<file path="config.mk">
export PLATFORM = ihp-sg13g2
export DESIGN_NAME = fp_add_pipe
export DESIGN_NICKNAME = d
export VERILOG_FILES = /design/src/rtl/fp_add_pipe.sv
export SDC_FILE = /design/constraint.sdc
export NUM_CORES = 1
export LEC_CHECK = 0
export BUFFER_PORTS_ARGS = -buffer_cell sg13g2_buf_4
export CORE_MARGIN = 18
export CORE_UTILIZATION = 60
export DETAILED_ROUTE_END_ITERATION = 12
export GPL_TIMING_DRIVEN = 0
export PLACE_DENSITY = 0.79
export SLEW_MARGIN = 20
export SYNTH_ARGS = -nofsm -noshare
export SYNTH_HDL_FRONTEND = slang
export SYNTH_SLANG_ARGS = --single-unit
export TNS_END_PERCENT = 10
</file>
<file path="constraint.sdc">
create_clock -name clk -period 11.9 [get_ports clk]
set_clock_uncertainty 0.05 [all_clocks]
set_input_delay 2.975 -clock clk [delete_from_list [all_inputs] [get_ports clk]]
set_output_delay 2.975 -clock clk [all_outputs]
set_load 0.05 [all_outputs]
</file>
<file path="src/rtl/fp_add_pipe.sv">
// fp_add_pipe: three-stage pipelined floating-point adder/subtractor with
// valid/ready handshakes, round-to-nearest-even and exception flags.
// Subnormal operands are read as zero and subnormal results flush to +0.
module fp_add_pipe #(
  parameter int unsigned EXP_W = 8,
  parameter int unsigned MAN_W = 23,
  localparam int unsigned W = 1 + EXP_W + MAN_W
) (
  input  logic         clk,
  input  logic         rst,
  input  logic         in_valid,
  output logic         in_ready,
  input  logic [W-1:0] a,
  input  logic [W-1:0] b,
  input  logic         sub,
  output logic         out_valid,
  input  logic         out_ready,
  output logic [W-1:0] result,
  output logic         flag_ovf,
  output logic         flag_inv,
  output logic         flag_zero
);

  localparam int unsigned SIG_W = MAN_W + 1;   // hidden bit + fraction
  localparam int unsigned EXT_W = MAN_W + 4;   // significand + guard, round, sticky
  localparam int unsigned SUM_W = MAN_W + 5;   // carry + extended significand
  localparam int unsigned MR_W  = MAN_W + 2;   // rounded significand + rounding carry
  localparam int unsigned LZ_W  = $clog2(EXT_W + 1);
  localparam int unsigned EW    = ((EXP_W > LZ_W) ? EXP_W : LZ_W) + 2;

  localparam logic [W-1:0] QNAN = {1'b0, {EXP_W{1'b1}}, 1'b1, {(MAN_W-1){1'b0}}};
  localparam logic signed [EW-1:0] E_ONE = EW'(1);
  localparam logic signed [EW-1:0] E_MAX = EW'((1 << EXP_W) - 1);

  // Global stall: every stage moves only when the output slot can drain.
  logic advance;
  assign advance  = out_ready | ~out_valid;
  assign in_ready = advance;

  // ---------------------------------------------------------------------------
  // Unpack (B sign already folded with the subtract request)
  // ---------------------------------------------------------------------------
  logic             sign_a, sign_b;
  logic [EXP_W-1:0] exp_a, exp_b;
  logic [MAN_W-1:0] frac_a, frac_b;
  logic             zero_a, zero_b, inf_a, inf_b, nan_a, nan_b;

  assign sign_a = a[W-1];
  assign sign_b = b[W-1] ^ sub;
  assign exp_a  = a[W-2:MAN_W];
  assign exp_b  = b[W-2:MAN_W];
  assign frac_a = a[MAN_W-1:0];
  assign frac_b = b[MAN_W-1:0];
  assign zero_a = (exp_a == '0);
  assign zero_b = (exp_b == '0);
  assign inf_a  = (exp_a == '1) && (frac_a == '0);
  assign inf_b  = (exp_b == '1) && (frac_b == '0);
  assign nan_a  = (exp_a == '1) && (frac_a != '0);
  assign nan_b  = (exp_b == '1) && (frac_b != '0);

  // ---------------------------------------------------------------------------
  // S1: specials, magnitude swap, alignment
  // ---------------------------------------------------------------------------
  logic [W-2:0]     mag_a, mag_b;
  logic [SIG_W-1:0] sig_a, sig_b, small_sig;
  logic [EXP_W-1:0] small_exp, diff;
  logic [EXT_W-1:0] small_ext, shifted, lost_mask;
  logic             swap;

  logic             al_special, al_inv, al_sign, al_eff_sub;
  logic [W-1:0]     al_spec_res;
  logic [EXP_W-1:0] al_exp;
  logic [SIG_W-1:0] al_sig_big;
  logic [EXT_W-1:0] al_sig_small;

  // Order operands by magnitude and shift the smaller one into GRS position.
  always_comb begin
    al_special  = 1'b0;
    al_inv      = 1'b0;
    al_spec_res = '0;

    mag_a = zero_a ? '0 : a[W-2:0];
    mag_b = zero_b ? '0 : b[W-2:0];
    sig_a = zero_a ? '0 : {1'b1, frac_a};
    sig_b = zero_b ? '0 : {1'b1, frac_b};
    swap  = (mag_b > mag_a);

    al_sign    = swap ? sign_b : sign_a;
    al_eff_sub = sign_a ^ sign_b;
    al_exp     = swap ? exp_b : exp_a;
    al_sig_big = swap ? sig_b : sig_a;
    small_sig  = swap ? sig_a : sig_b;
    small_exp  = swap ? exp_a : exp_b;

    diff      = al_exp - small_exp;
    small_ext = {small_sig, 3'b000};
    shifted   = small_ext >> diff;
    lost_mask = ~({EXT_W{1'b1}} << diff);

    if (32'(diff) >= 32'(MAN_W + 3)) begin
      al_sig_small = {{(EXT_W-1){1'b0}}, |small_sig};
    end else begin
      al_sig_small = {shifted[EXT_W-1:1], shifted[0] | (|(small_ext & lost_mask))};
    end

    if (nan_a || nan_b || (inf_a && inf_b && (sign_a != sign_b))) begin
      al_special  = 1'b1;
      al_inv      = 1'b1;
      al_spec_res = QNAN;
    end else if (inf_a) begin
      al_special  = 1'b1;
      al_spec_res = {sign_a, {EXP_W{1'b1}}, {MAN_W{1'b0}}};
    end else if (inf_b) begin
      al_special  = 1'b1;
      al_spec_res = {sign_b, {EXP_W{1'b1}}, {MAN_W{1'b0}}};
    end
  end

  logic             s1_valid, s1_special, s1_inv, s1_sign, s1_eff_sub;
  logic [W-1:0]     s1_spec_res;
  logic [EXP_W-1:0] s1_exp;
  logic [SIG_W-1:0] s1_sig_big;
  logic [EXT_W-1:0] s1_sig_small;

  // S1 register: captures operands only on an accepted handshake.
  always_ff @(posedge clk or posedge rst) begin
    if (rst) begin
      s1_valid     <= 1'b0;
      s1_special   <= 1'b0;
      s1_inv       <= 1'b0;
      s1_sign      <= 1'b0;
      s1_eff_sub   <= 1'b0;
      s1_spec_res  <= '0;
      s1_exp       <= '0;
      s1_sig_big   <= '0;
      s1_sig_small <= '0;
    end else if (advance) begin
      s1_valid <= in_valid;
      if (in_valid) begin
        s1_special   <= al_special;
        s1_inv       <= al_inv;
        s1_sign      <= al_sign;
        s1_eff_sub   <= al_eff_sub;
        s1_spec_res  <= al_spec_res;
        s1_exp       <= al_exp;
        s1_sig_big   <= al_sig_big;
        s1_sig_small <= al_sig_small;
      end
    end
  end

  // ---------------------------------------------------------------------------
  // S2: significand add / subtract (|big| >= |small| so never negative)
  // ---------------------------------------------------------------------------
  logic [SUM_W-1:0] sum_n;

  // Effective add or subtract on the extended significands.
  always_comb begin
    sum_n = '0;
    if (s1_eff_sub) sum_n = {1'b0, s1_sig_big, 3'b000} - {1'b0, s1_sig_small};
    else            sum_n = {1'b0, s1_sig_big, 3'b000} + {1'b0, s1_sig_small};
  end

  logic             s2_valid, s2_special, s2_inv, s2_sign, s2_eff_sub;
  logic [W-1:0]     s2_spec_res;
  logic [EXP_W-1:0] s2_exp;
  logic [SUM_W-1:0] s2_sum;

  // S2 register.
  always_ff @(posedge clk or posedge rst) begin
    if (rst) begin
      s2_valid    <= 1'b0;
      s2_special  <= 1'b0;
      s2_inv      <= 1'b0;
      s2_sign     <= 1'b0;
      s2_eff_sub  <= 1'b0;
      s2_spec_res <= '0;
      s2_exp      <= '0;
      s2_sum      <= '0;
    end else if (advance) begin
      s2_valid <= s1_valid;
      if (s1_valid) begin
        s2_special  <= s1_special;
        s2_inv      <= s1_inv;
        s2_sign     <= s1_sign;
        s2_eff_sub  <= s1_eff_sub;
        s2_spec_res <= s1_spec_res;
        s2_exp      <= s1_exp;
        s2_sum      <= sum_n;
      end
    end
  end

  // ---------------------------------------------------------------------------
  // S3: normalise, round to nearest even, classify
  // ---------------------------------------------------------------------------
  logic [LZ_W-1:0]     lz;
  logic                found, carry, round_up;
  logic [EXT_W-1:0]    norm;
  logic [MR_W-1:0]     mant_r;
  logic [MAN_W-1:0]    frac_fin;
  logic signed [EW-1:0] e_norm, e_fin;
  logic [W-1:0]        res_n;
  logic                ovf_n, inv_n, zero_n;

  // Leading-zero normalisation, RNE rounding and result selection.
  always_comb begin
    lz       = '0;
    found    = 1'b0;
    carry    = s2_sum[SUM_W-1];
    norm     = '0;
    e_norm   = '0;
    e_fin    = '0;
    mant_r   = '0;
    frac_fin = '0;
    round_up = 1'b0;
    res_n    = '0;
    ovf_n    = 1'b0;
    inv_n    = 1'b0;
    zero_n   = 1'b0;

    for (int i = int'(EXT_W) - 1; i >= 0; i--) begin
      if (!found) begin
        if (s2_sum[i]) found = 1'b1;
        else           lz = lz + LZ_W'(1);
      end
    end

    if (carry) begin
      norm   = {s2_sum[SUM_W-1:2], s2_sum[1] | s2_sum[0]};
      e_norm = EW'(s2_exp) + EW'(1);
    end else begin
      norm   = s2_sum[EXT_W-1:0] << lz;
      e_norm = EW'(s2_exp) - EW'(lz);
    end

    // guard & (round | sticky | lsb): ties go to the even neighbour
    round_up = norm[2] & (norm[1] | norm[0] | norm[3]);
    mant_r   = {1'b0, norm[EXT_W-1:3]} + MR_W'(round_up);

    if (mant_r[MR_W-1]) begin
      frac_fin = mant_r[MAN_W:1];
      e_fin    = e_norm + EW'(1);
    end else begin
      frac_fin = mant_r[MAN_W-1:0];
      e_fin    = e_norm;
    end

    if (s2_special) begin
      res_n = s2_spec_res;
      inv_n = s2_inv;
    end else if (s2_sum == '0) begin
      // exact cancellation is +0; only (-0)+(-0) keeps the sign
      res_n  = {s2_sign & ~s2_eff_sub, {(W-1){1'b0}}};
      zero_n = 1'b1;
    end else if (e_fin < E_ONE) begin
      res_n  = '0;
      zero_n = 1'b1;
    end else if (e_fin >= E_MAX) begin
      res_n = {s2_sign, {EXP_W{1'b1}}, {MAN_W{1'b0}}};
      ovf_n = 1'b1;
    end else begin
      res_n = {s2_sign, e_fin[EXP_W-1:0], frac_fin};
    end
  end

  // Output register: holds result and flags stable while stalled.
  always_ff @(posedge clk or posedge rst) begin
    if (rst) begin
      out_valid <= 1'b0;
      result    <= '0;
      flag_ovf  <= 1'b0;
      flag_inv  <= 1'b0;
      flag_zero <= 1'b0;
    end else if (advance) begin
      out_valid <= s2_valid;
      if (s2_valid) begin
        result    <= res_n;
        flag_ovf  <= ovf_n;
        flag_inv  <= inv_n;
        flag_zero <= zero_n;
      end
    end
  end

endmodule

</file>
## Word-level counts from Yosys, hierarchy flattened

Cells that the tools add are included.

| word-level totals | value |
|---|---|
| input bits | 69 |
| output and inout bits | 37 |
| logic and storage cells | 236 |
| register bits after elaboration | 205 |

| operators by class | value |
|---|---|
| reduce and logical (&&, ||, !) cells | 20 |
| eq/ne operators | 3 |
| bitwise gates (word level) | 13 |
| mux-type cells | 138 |
| order comparisons | 4 |
| add/sub/neg operators | 33 |
| shifts and indexed selects | 3 |

Operators by type and width:

| cell | number |
|---|---|
| 5-bit 2-to-1 mux | 52 |
| 32-bit 2-to-1 mux | 6 |
| 5-bit by 1-bit adder with 5-bit output (second input constant) | 26 |
| 24-bit 2-to-1 mux | 4 |
| 31-bit 2-to-1 mux | 3 |
| 1-bit 2-to-1 mux | 65 |
| 27-bit 2-to-1 mux | 2 |
| 23-bit zero test | 2 |
| 23-bit nonzero test | 2 |
| 31-bit > comparator | 1 |
| 27-bit by 27-bit adder with 28-bit output | 1 |
| 28-bit zero test | 1 |
| 28-bit 2-to-1 mux | 1 |
| 27-bit by 27-bit subtractor with 28-bit output | 1 |
| 27-bit AND | 1 |
| 27-bit inverter | 1 |
| 27-bit OR reduction | 1 |
| 27-bit by 5-bit left shift with 27-bit output | 1 |
| 27-bit by 8-bit left shift with 27-bit output (first input constant) | 1 |
| 27-bit by 8-bit >> shifter with 27-bit output | 1 |
| 24-bit by 1-bit adder with 25-bit output | 1 |
| 24-bit OR reduction | 1 |
| 23-bit 2-to-1 mux | 1 |
| 10-bit 2-to-1 mux | 2 |
| other kinds (18) | 36 |

## Logic depth before layout (Yosys ltp)

Gate-level depths: netlist of the first run.

| depth | value |
|---|---|
| word-level depth | 91 |
| depth in mapped cells | 35 |
| depth with buffers taken out | 20 |

## Worst setup path after synthesis of the first run

OpenSTA, ideal clock, no wires.

| timing path | value |
|---|---|
| path type | input port to output port |
| start | in out_ready |
| end | out in_ready |
| arrival time | 3.296 ns |
| path slack | 5.579 ns |
| stages on the path | 2 |
| buffers on the path | 1 |
| required time | 8.875 ns |
| cell sequence | nand2b_1 -> buf_1 |

| on the way | value |
|---|---|
| word-level cells in the longest chain between the ends | 1 |

RTL lines:

| item | line | source |
|---|---|---|
| start: declaration | 17 | `input logic out_ready,` |
| 1-bit bitwise OR | 37 | `assign advance = out_ready \| ~out_valid;` |
| end: declaration | 12 | `output logic in_ready,` |

Every way passes these cells.

## Final worst setup path of the first run

| timing path | value |
|---|---|
| start | in a[26] |
| end | reg s1_sig_small[1] |

| on the way | value |
|---|---|
| word-level cells in the longest chain between the ends | 7 |
| elaborated cells on any way between the ends | 11 |

RTL lines:

| item | line | source |
|---|---|---|
| start: declaration | 13 | `input logic [W-1:0] a,` |
| 8-bit zero test | 54 | `assign zero_a = (exp_a == '0);` |
| 31-bit 2-to-1 mux | 82 | `mag_a = zero_a ? '0 : a[W-2:0];` |
| 31-bit > comparator | 86 | `swap = (mag_b > mag_a);` |
| 8-bit 2-to-1 mux (on tied branches) | 90, 93 |  |
| 8-bit subtractor | 95 | `diff = al_exp - small_exp;` |
| 27-bit by 8-bit >> shifter with 27-bit output or 8-bit by 5-bit >= comparator with 1-bit output (tied branches) | 97, 100 |  |
| 27-bit 2-to-1 mux (*) | 100 | `if (32'(diff) >= 32'(MAN_W + 3)) begin` |
| end signal: assignment | 147 | `s1_sig_small <= al_sig_small;` |
| end: declaration | 123 | `logic [EXT_W-1:0] s1_sig_small;` |

Mark *: on every way between the ends. The rest lies on a longest branch, timed or not.
A chain may end at the register's enable or synchronous reset.

==> metrics.txt, run 1 <==
Fill cells 2,536; number of global-route vias before repair 18,500; Clock transition at path regs around 0.030 ns; flops & latches, synth 143; most common cell after layout, fill and taps aside buf_1; CTS sink cnt 143; setup TNS 0 ns; Hold Buf Count CTS 0; Logic pwr share 60.8%; drt wl/cell 29.8 um; WL Metal4 roughly 9500 um; commonest non-fill, non-tap cells in the layout buf_1 (408), o21ai_1 (293), nand2_1 (292), nor2_1 (208), a21oi_1 (160); first-pass GRT wire length about 130,000 um; Max transition margin 80.7%; clk buf depth 3; Flop pwr share 23.6%; io pins 106; nets@finish ~2,800; CP top delay family buffers and inverters; Clock Latency Late Sink 0.37 ns; HPWL Detailed 67,100 um; syn_nets 2,528; Metal3 Routed Length 35,900 um; DRC Markers 0; Worst setup SP type input port; CTS HTree Levels 5; DRT Wirelength 82,200 um; initial antenna violation count 1; endpoints failing setup 0; Sw Pwr 0.00160 W; Worst Path Arrival 7.64 ns; DP Worst Slack 4.28 ns; Internal approximately 0.0022 W; clock root buffer buf_8; Layout Cells excl Fill 2,759; synthesized area 0.0298 mm2; fin worst setup slack between 4 and 5 ns; Max-Cap Viols 0; largest net degree at the start of global routing 17; fin crit share 62.5%; post-cts resize count 0; RSZ-0062 raised after global routing no; Final Util 69.1%; Fmax achieved 0.135 GHz; Post-Syn Instances approximately 2,500; Yosys warning count 1; I/O Buffers 79; die width 259 um; tap cells 0; antenna diode count 0; status finished with violations; min Tclk post-route 7.43 ns; largest stage delay on the critical path roughly 0.40 ns; pwr dens 113 mW/mm2; share of the synthesized area in the top cell type 23.5%; CTS Buf Count 49; CP Buf/Inv Count 15; Seq/Total Area, Yosys 23.5%; Starting Density 61.2%; element type at the critical path end register; vias per inst 7.15; max-fanout violation count 1; CTS tree done; CP max-delay cell nor4_1; Clk pwr share around 16%; Total GRT Usage 16.0%; CP Class in2reg; largest area contributor in the netlist dfrbpq_1; Slew @ Worst Pin around 0.48 ns; Die ar. between 0.06 and 0.07 mm2; Leak 1140 nW; 1st-iter DRT viols 1,779; dpl cells 2,695; most frequent CP cell buf_1; synth top area cells dfrbpq_1 (24%), o21ai_1 (8.9%), mux2_1 (7.4%); Die Y 259 um; vias 19,700; worst hold path class reg2reg; Max Transition Viols Final 0; Critical Path RT 12.10 ns; # rows 58; postcts setup bufs 0; 1st-pass router iterations 5; Routed Antenna Nets 0; sw frac 42.0%; GRT overflow 0; final hold viol count 0; Final GP Congestion 0.605; Mean Syn Cell Area 12.1 um2; Max FO, Critical Path 8; maximum VDD drop about 4200 uV; Core ar. about 0.049 mm2; failing checks fanout limit; Yosys cell types 39; Metal2 wire length 35,700 um; fraction of layout cells with a size suffix above 1 between 8 and 9%; area grow syn2layout 13.0%
[path summary, 6_finish.rpt]
kind	startpoint	to	slack, ns	cells after the start
max	a[26]	s1_sig_small[1]$_DFFE_PP0P_	4.47	30
min	result[16]$_DFFE_PP0P_	result[16]$_DFFE_PP0P_	0.23	2
max reg2reg	s2_sum[22]$_DFFE_PP0P_	result[0]$_DFFE_PP0P_	6.01	39
min reg2reg	result[16]$_DFFE_PP0P_	result[16]$_DFFE_PP0P_	0.23	2
max in group asynchronous	rst	result[18]$_DFFE_PP0P_	7.74	7
min in group asynchronous	rst	s1_sig_small[26]$_DFFE_PP0P_	3.17	4
[power groups by stage]
stage / combinational (W) / clock [W] / sequential, W
after floorplan: 0.00157 / 0 / 0.000980
after global placement: 0.00211 / 0 / 0.000909
after detailed placement: 0.00224 / 0 / 0.000906
after CTS: 0.00226 / 0.000592 / 0.000901
after global routing: 0.00249 / 0.000617 / 0.000910
final: 0.00232 / 0.000594 / 0.000900
[stage by stage]
stage	hold WS, ns	total power (W)	instance area, um2
2_1_floorplan	0.212	0.00255	29800
3_3_place_gp	0.224	0.00302	30900
3_5_place_dp	0.226	0.00314	32100
4_1_cts	0.233	0.00375	33700
5_1_grt	0.250	0.00401	33700
6_report	0.231	0.00381	33700
[layer usage]
metal	global-route usage, %	part of all wire, %	up-vias
Metal5	0.239	1.3	-
Metal4	2.83	12	134
Metal3	25.3	44	1404
Metal2	36.9	43	9027
Metal1	-	-	9171
[layout make-up]
type | instances | area (um2) | area share [%]
flip-flops and latches | 143 | 7010 | 20.8
plain buffers | 334 | 2990 | 8.89
repair buffers | 236 | 2290 | 6.79
clock buffers | 49 | 1500 | 4.47
inverters | 109 | 595 | 1.77
clock inverters | 15 | 81.6 | 0.242
multi-input cells | 1873 | 19200 | 57.0
[flip-flops by register name (all words and copies together), names as in the netlist, 2 cells and up]
register	flops
s1_exp	8
s2_exp	8
s2_sum	28
s1_sig_big	24
s1_spec_res	3
s1_sig_small	27
s2_spec_res	2
result	32
[worst reg2reg max path, delay by kind of cell (launching register included)]
| family | cells | stage delay, ns |
|---|---|---|
| buffers and inverters | 19 | 2.58 |
| flip-flops | 1 | 0.18 |
| XOR/XNOR | 1 | 0.11 |
| AO/OA/AOI/OAI | 12 | 1.87 |
| AND/OR/NAND/NOR | 7 | 0.96 |
[cell families (layout without fill, tap and decap cells)]
group / count (synthesis) / after routing / share of synthesized area (%)
AND/OR/NAND/NOR: 988 / 988 / 28.4
AO/OA/AOI/OAI: 662 / 662 / 22.8
buffers and inverters: 443 / 743 / 12.0
flip-flops: 143 / 143 / 23.5
multiplexers: 132 / 132 / 8.77
XOR/XNOR: 91 / 91 / 4.43
[cell usage after synthesis]
master      n
and4_1     14
nand2_2     4
buf_16      2
nand2_1   292
nand4_1    40
xnor2_1    55
nand2b_1   66
buf_1     251
and3_2      2
and2_1     56
or2_1      43
or3_1       8
dfrbpq_1  143
nor3_1     79
o21ai_1   293
nor4_2      1
or4_1       7
buf_8      13
a21oi_1   160
nor3_2      3
nor2b_1    40
and3_1     10
buf_4      29
a21o_1     56
mux2_1    121
a21o_2      2
mux4_1     11
nor2_1    208
nor2_2      3
a21oi_2     4
xor2_1     36
nand3b_1   14
buf_2      39
nand3_1    65
a221oi_1   80
a22oi_1    67
inv_2       1
inv_1     108
nor4_1     33
No activity file was read; power rests on OpenSTA's default activity.
==> run 2, diff against run 1 <==
Settings changed: CORE_UTILIZATION 60 to 58, PLACE_DENSITY 0.79 to 0.8.
Clock period 11.9 ns to 6.14 ns, I/O delays scaled along.
==> run 2 against run 1 <==
  * The flow still finishes with violations (fanout limit)
  * Wire length shrank 1.0%
  * Die area grew 3.0%
  * Highest routed layer unchanged
  * Register-to-register slack lost 5.7 ns
  * Critical path depth grew 9
  * First-iteration DRC count grew 7.2%
  * Critical endpoint is now result[1]$_DFFE_PP0P_
  * Critical path type is now reg2reg
  * Core utilization shrank 2.3 points
==> metrics.txt, run 2 (synthesized netlist as in run 1, its figures left out) <==
endpoints failing setup 0 (unchanged); Max transition margin 82.2% (+1.4 points); area grow syn2layout 13.0% (about the same); io pins 106 (unchanged); worst hold path class reg2reg; Worst setup SP type register; Critical Path RT 6.34 ns (-5.76 ns); Clock transition at path regs 0.03 ns (about the same); tap cells 0 (unchanged); Starting Density 59.1% (-2.1 points); commonest non-fill, non-tap cells in the layout buf_1 (405), o21ai_1 (293), nand2_1 (292), nor2_1 (208), a21oi_1 (160); final hold viol count 0 (unchanged); vias 19,500 (-1.1%); status finished with violations; Worst Path Arrival 6.03 ns (-1.61 ns); CTS Buf Count 49 (unchanged); min Tclk post-route 5.83 ns; 1st-iter DRT viols 1,907 (+7.2%); Leak 1230 nW (+8.2%); RSZ-0062 raised after global routing no; CP Buf/Inv Count 19 (+4); fin crit share 94.9%; initial antenna violation count 0 (-1); Metal2 wire length 35,100 um (-1.8%); I/O Buffers 79 (unchanged); element type at the critical path end register; top flop regs result (32), s2_sum (28), s1_sig_small (27); die width 263 um (+1.5%); Max FO, Critical Path 8 (unchanged); CTS tree done; vias per inst 7.08 (-1.1%); Clock Latency Late Sink 0.39 ns (+0.02 ns); clock root buffer buf_8; first-pass GRT wire length 126,000 um (-0.32%); Die Y 263 um (+1.5%); Routed Antenna Nets 0 (unchanged); hold slack 0.233 ns (+0.00143 ns); max-fanout violation count 1 (unchanged); fraction of layout cells with a size suffix above 1 8.48% (+0.11 points); Tot Pwr 0.00739 W (+94%); drt wl/cell 29.5 um (-0.97%); pwr dens 219 mW/mm2 (+94%); Die ar. 0.0690 mm2 (+3.0%); largest net degree at the start of global routing 17 (unchanged); GRT overflow 0 (unchanged); maximum VDD drop 9230 uV (+120%); CP top delay family buffers and inverters; Fmax achieved 0.172 GHz; CTS HTree Levels 5 (unchanged); Final GP Congestion 0.590 (-2.6%); CP max-delay cell buf_1; clk buf depth 3 (unchanged); number of global-route vias before repair 18,600 (+0.23%); DRT Wirelength 81,400 um (-1.0%); DRC Markers 0 (unchanged); CTS sink cnt 143 (unchanged); Hold Buf Count CTS 0 (unchanged); setup TNS 0 ns (unchanged); Max-Cap Viols 0 (unchanged); 1st-pass router iterations 5 (unchanged); antenna diode count 0 (unchanged); Max Transition Viols Final 0 (unchanged); number of flip-flops in the largest register 32 (unchanged); # rows 59 (+1.7%); CP Class reg2reg; largest stage delay on the critical path 0.24 ns (-0.16 ns); Metal3 Routed Length 35,500 um (-0.99%); postcts setup bufs 0 (unchanged); most common cell after layout, fill and taps aside buf_1; failing checks fanout limit; Slew @ Worst Pin 0.447 ns (-0.0358 ns); WL Metal4 9660 um (+1.5%); Total GRT Usage 15.3% (-0.67 points); Core ar. 0.0504 mm2 (+3.5%); Final Util 66.8% (-2.3 points); Largest Register result; nets@finish 2,814 (-0.036%); HPWL Detailed 66,300 um (-1.3%)
## run 2: changes by cell type in the layout (fill, tap and decap cells not counted)
cell    previous run  this run
nor4_2             1         2
nor4_1            33        32
buf_1            408       405
buf_2             39        41
## run 2: routing by layer
metal   global-route usage [%]  part of all wire, %  up-vias
Metal4                    2.49                   12      117
Metal2                    35.8                   43     8831
Metal5                   0.484                  1.4        -
Metal1                       -                    -     9161
Metal3                    23.8                   44     1409
## run 2: power breakdown
| group | internal [W] | switching [W] |
|---|---|---|
| Clock | 0.000781 | 0.000375 |
| Combinational | 0.00183 | 0.00266 |
| Sequential | 0.00167 | 0.0000740 |
| Total | 0.00428 | 0.00311 |
## run 2: layout make-up
class                           instances  area, um2
Clock inverter                         15       81.6
Clock buffer                           49       1500
Timing Repair Buffer                  235       2280
Buffer                                334       2990
Sequential cell                       143       7010
Inverter                              109        595
Multi-Input combinational cell       1873      19200
Fill cell                            2726      16700
## run 2: path summary, 6_finish.rpt
kind	slack, ns	cells after the start	to	startpoint
setup / recovery	0.31	39	result[1]$_DFFE_PP0P_	s2_sum[22]$_DFFE_PP0P_
hold / removal	0.23	2	result[17]$_DFFE_PP0P_	result[17]$_DFFE_PP0P_
setup reg to reg	0.31	39	result[1]$_DFFE_PP0P_	s2_sum[22]$_DFFE_PP0P_
hold reg to reg	0.23	2	result[17]$_DFFE_PP0P_	result[17]$_DFFE_PP0P_
max in group asynchronous	3.23	8	s1_spec_res[22]$_DFFE_PP0P_	rst
min in group asynchronous	1.68	4	result[25]$_DFFE_PP0P_	rst
## run 2: stage by stage
step	instance area [um2]	instances	worst slack [ns]
floorplan	29800	2459	1.32
global placement	30900	2538	0.472
detailed placement	32100	2694	-0.0606
CTS	33700	2758	0.343
global route	33700	2758	0.0102
finish	33700	2758	0.311
## run 2: repair_timing
item / CTS / global route
endpoints found under the hold margin: 0 / 0
resized for setup: 0 / 3
endpoints found under the setup margin: 0 / 21
## run 2: worst min-delay path, delay by kind of cell, from the launching register on
family | cells | cell delay, ns
compound gates | 1 | 0.04
flops | 1 | 0.18
simple gates | 1 | 0.04
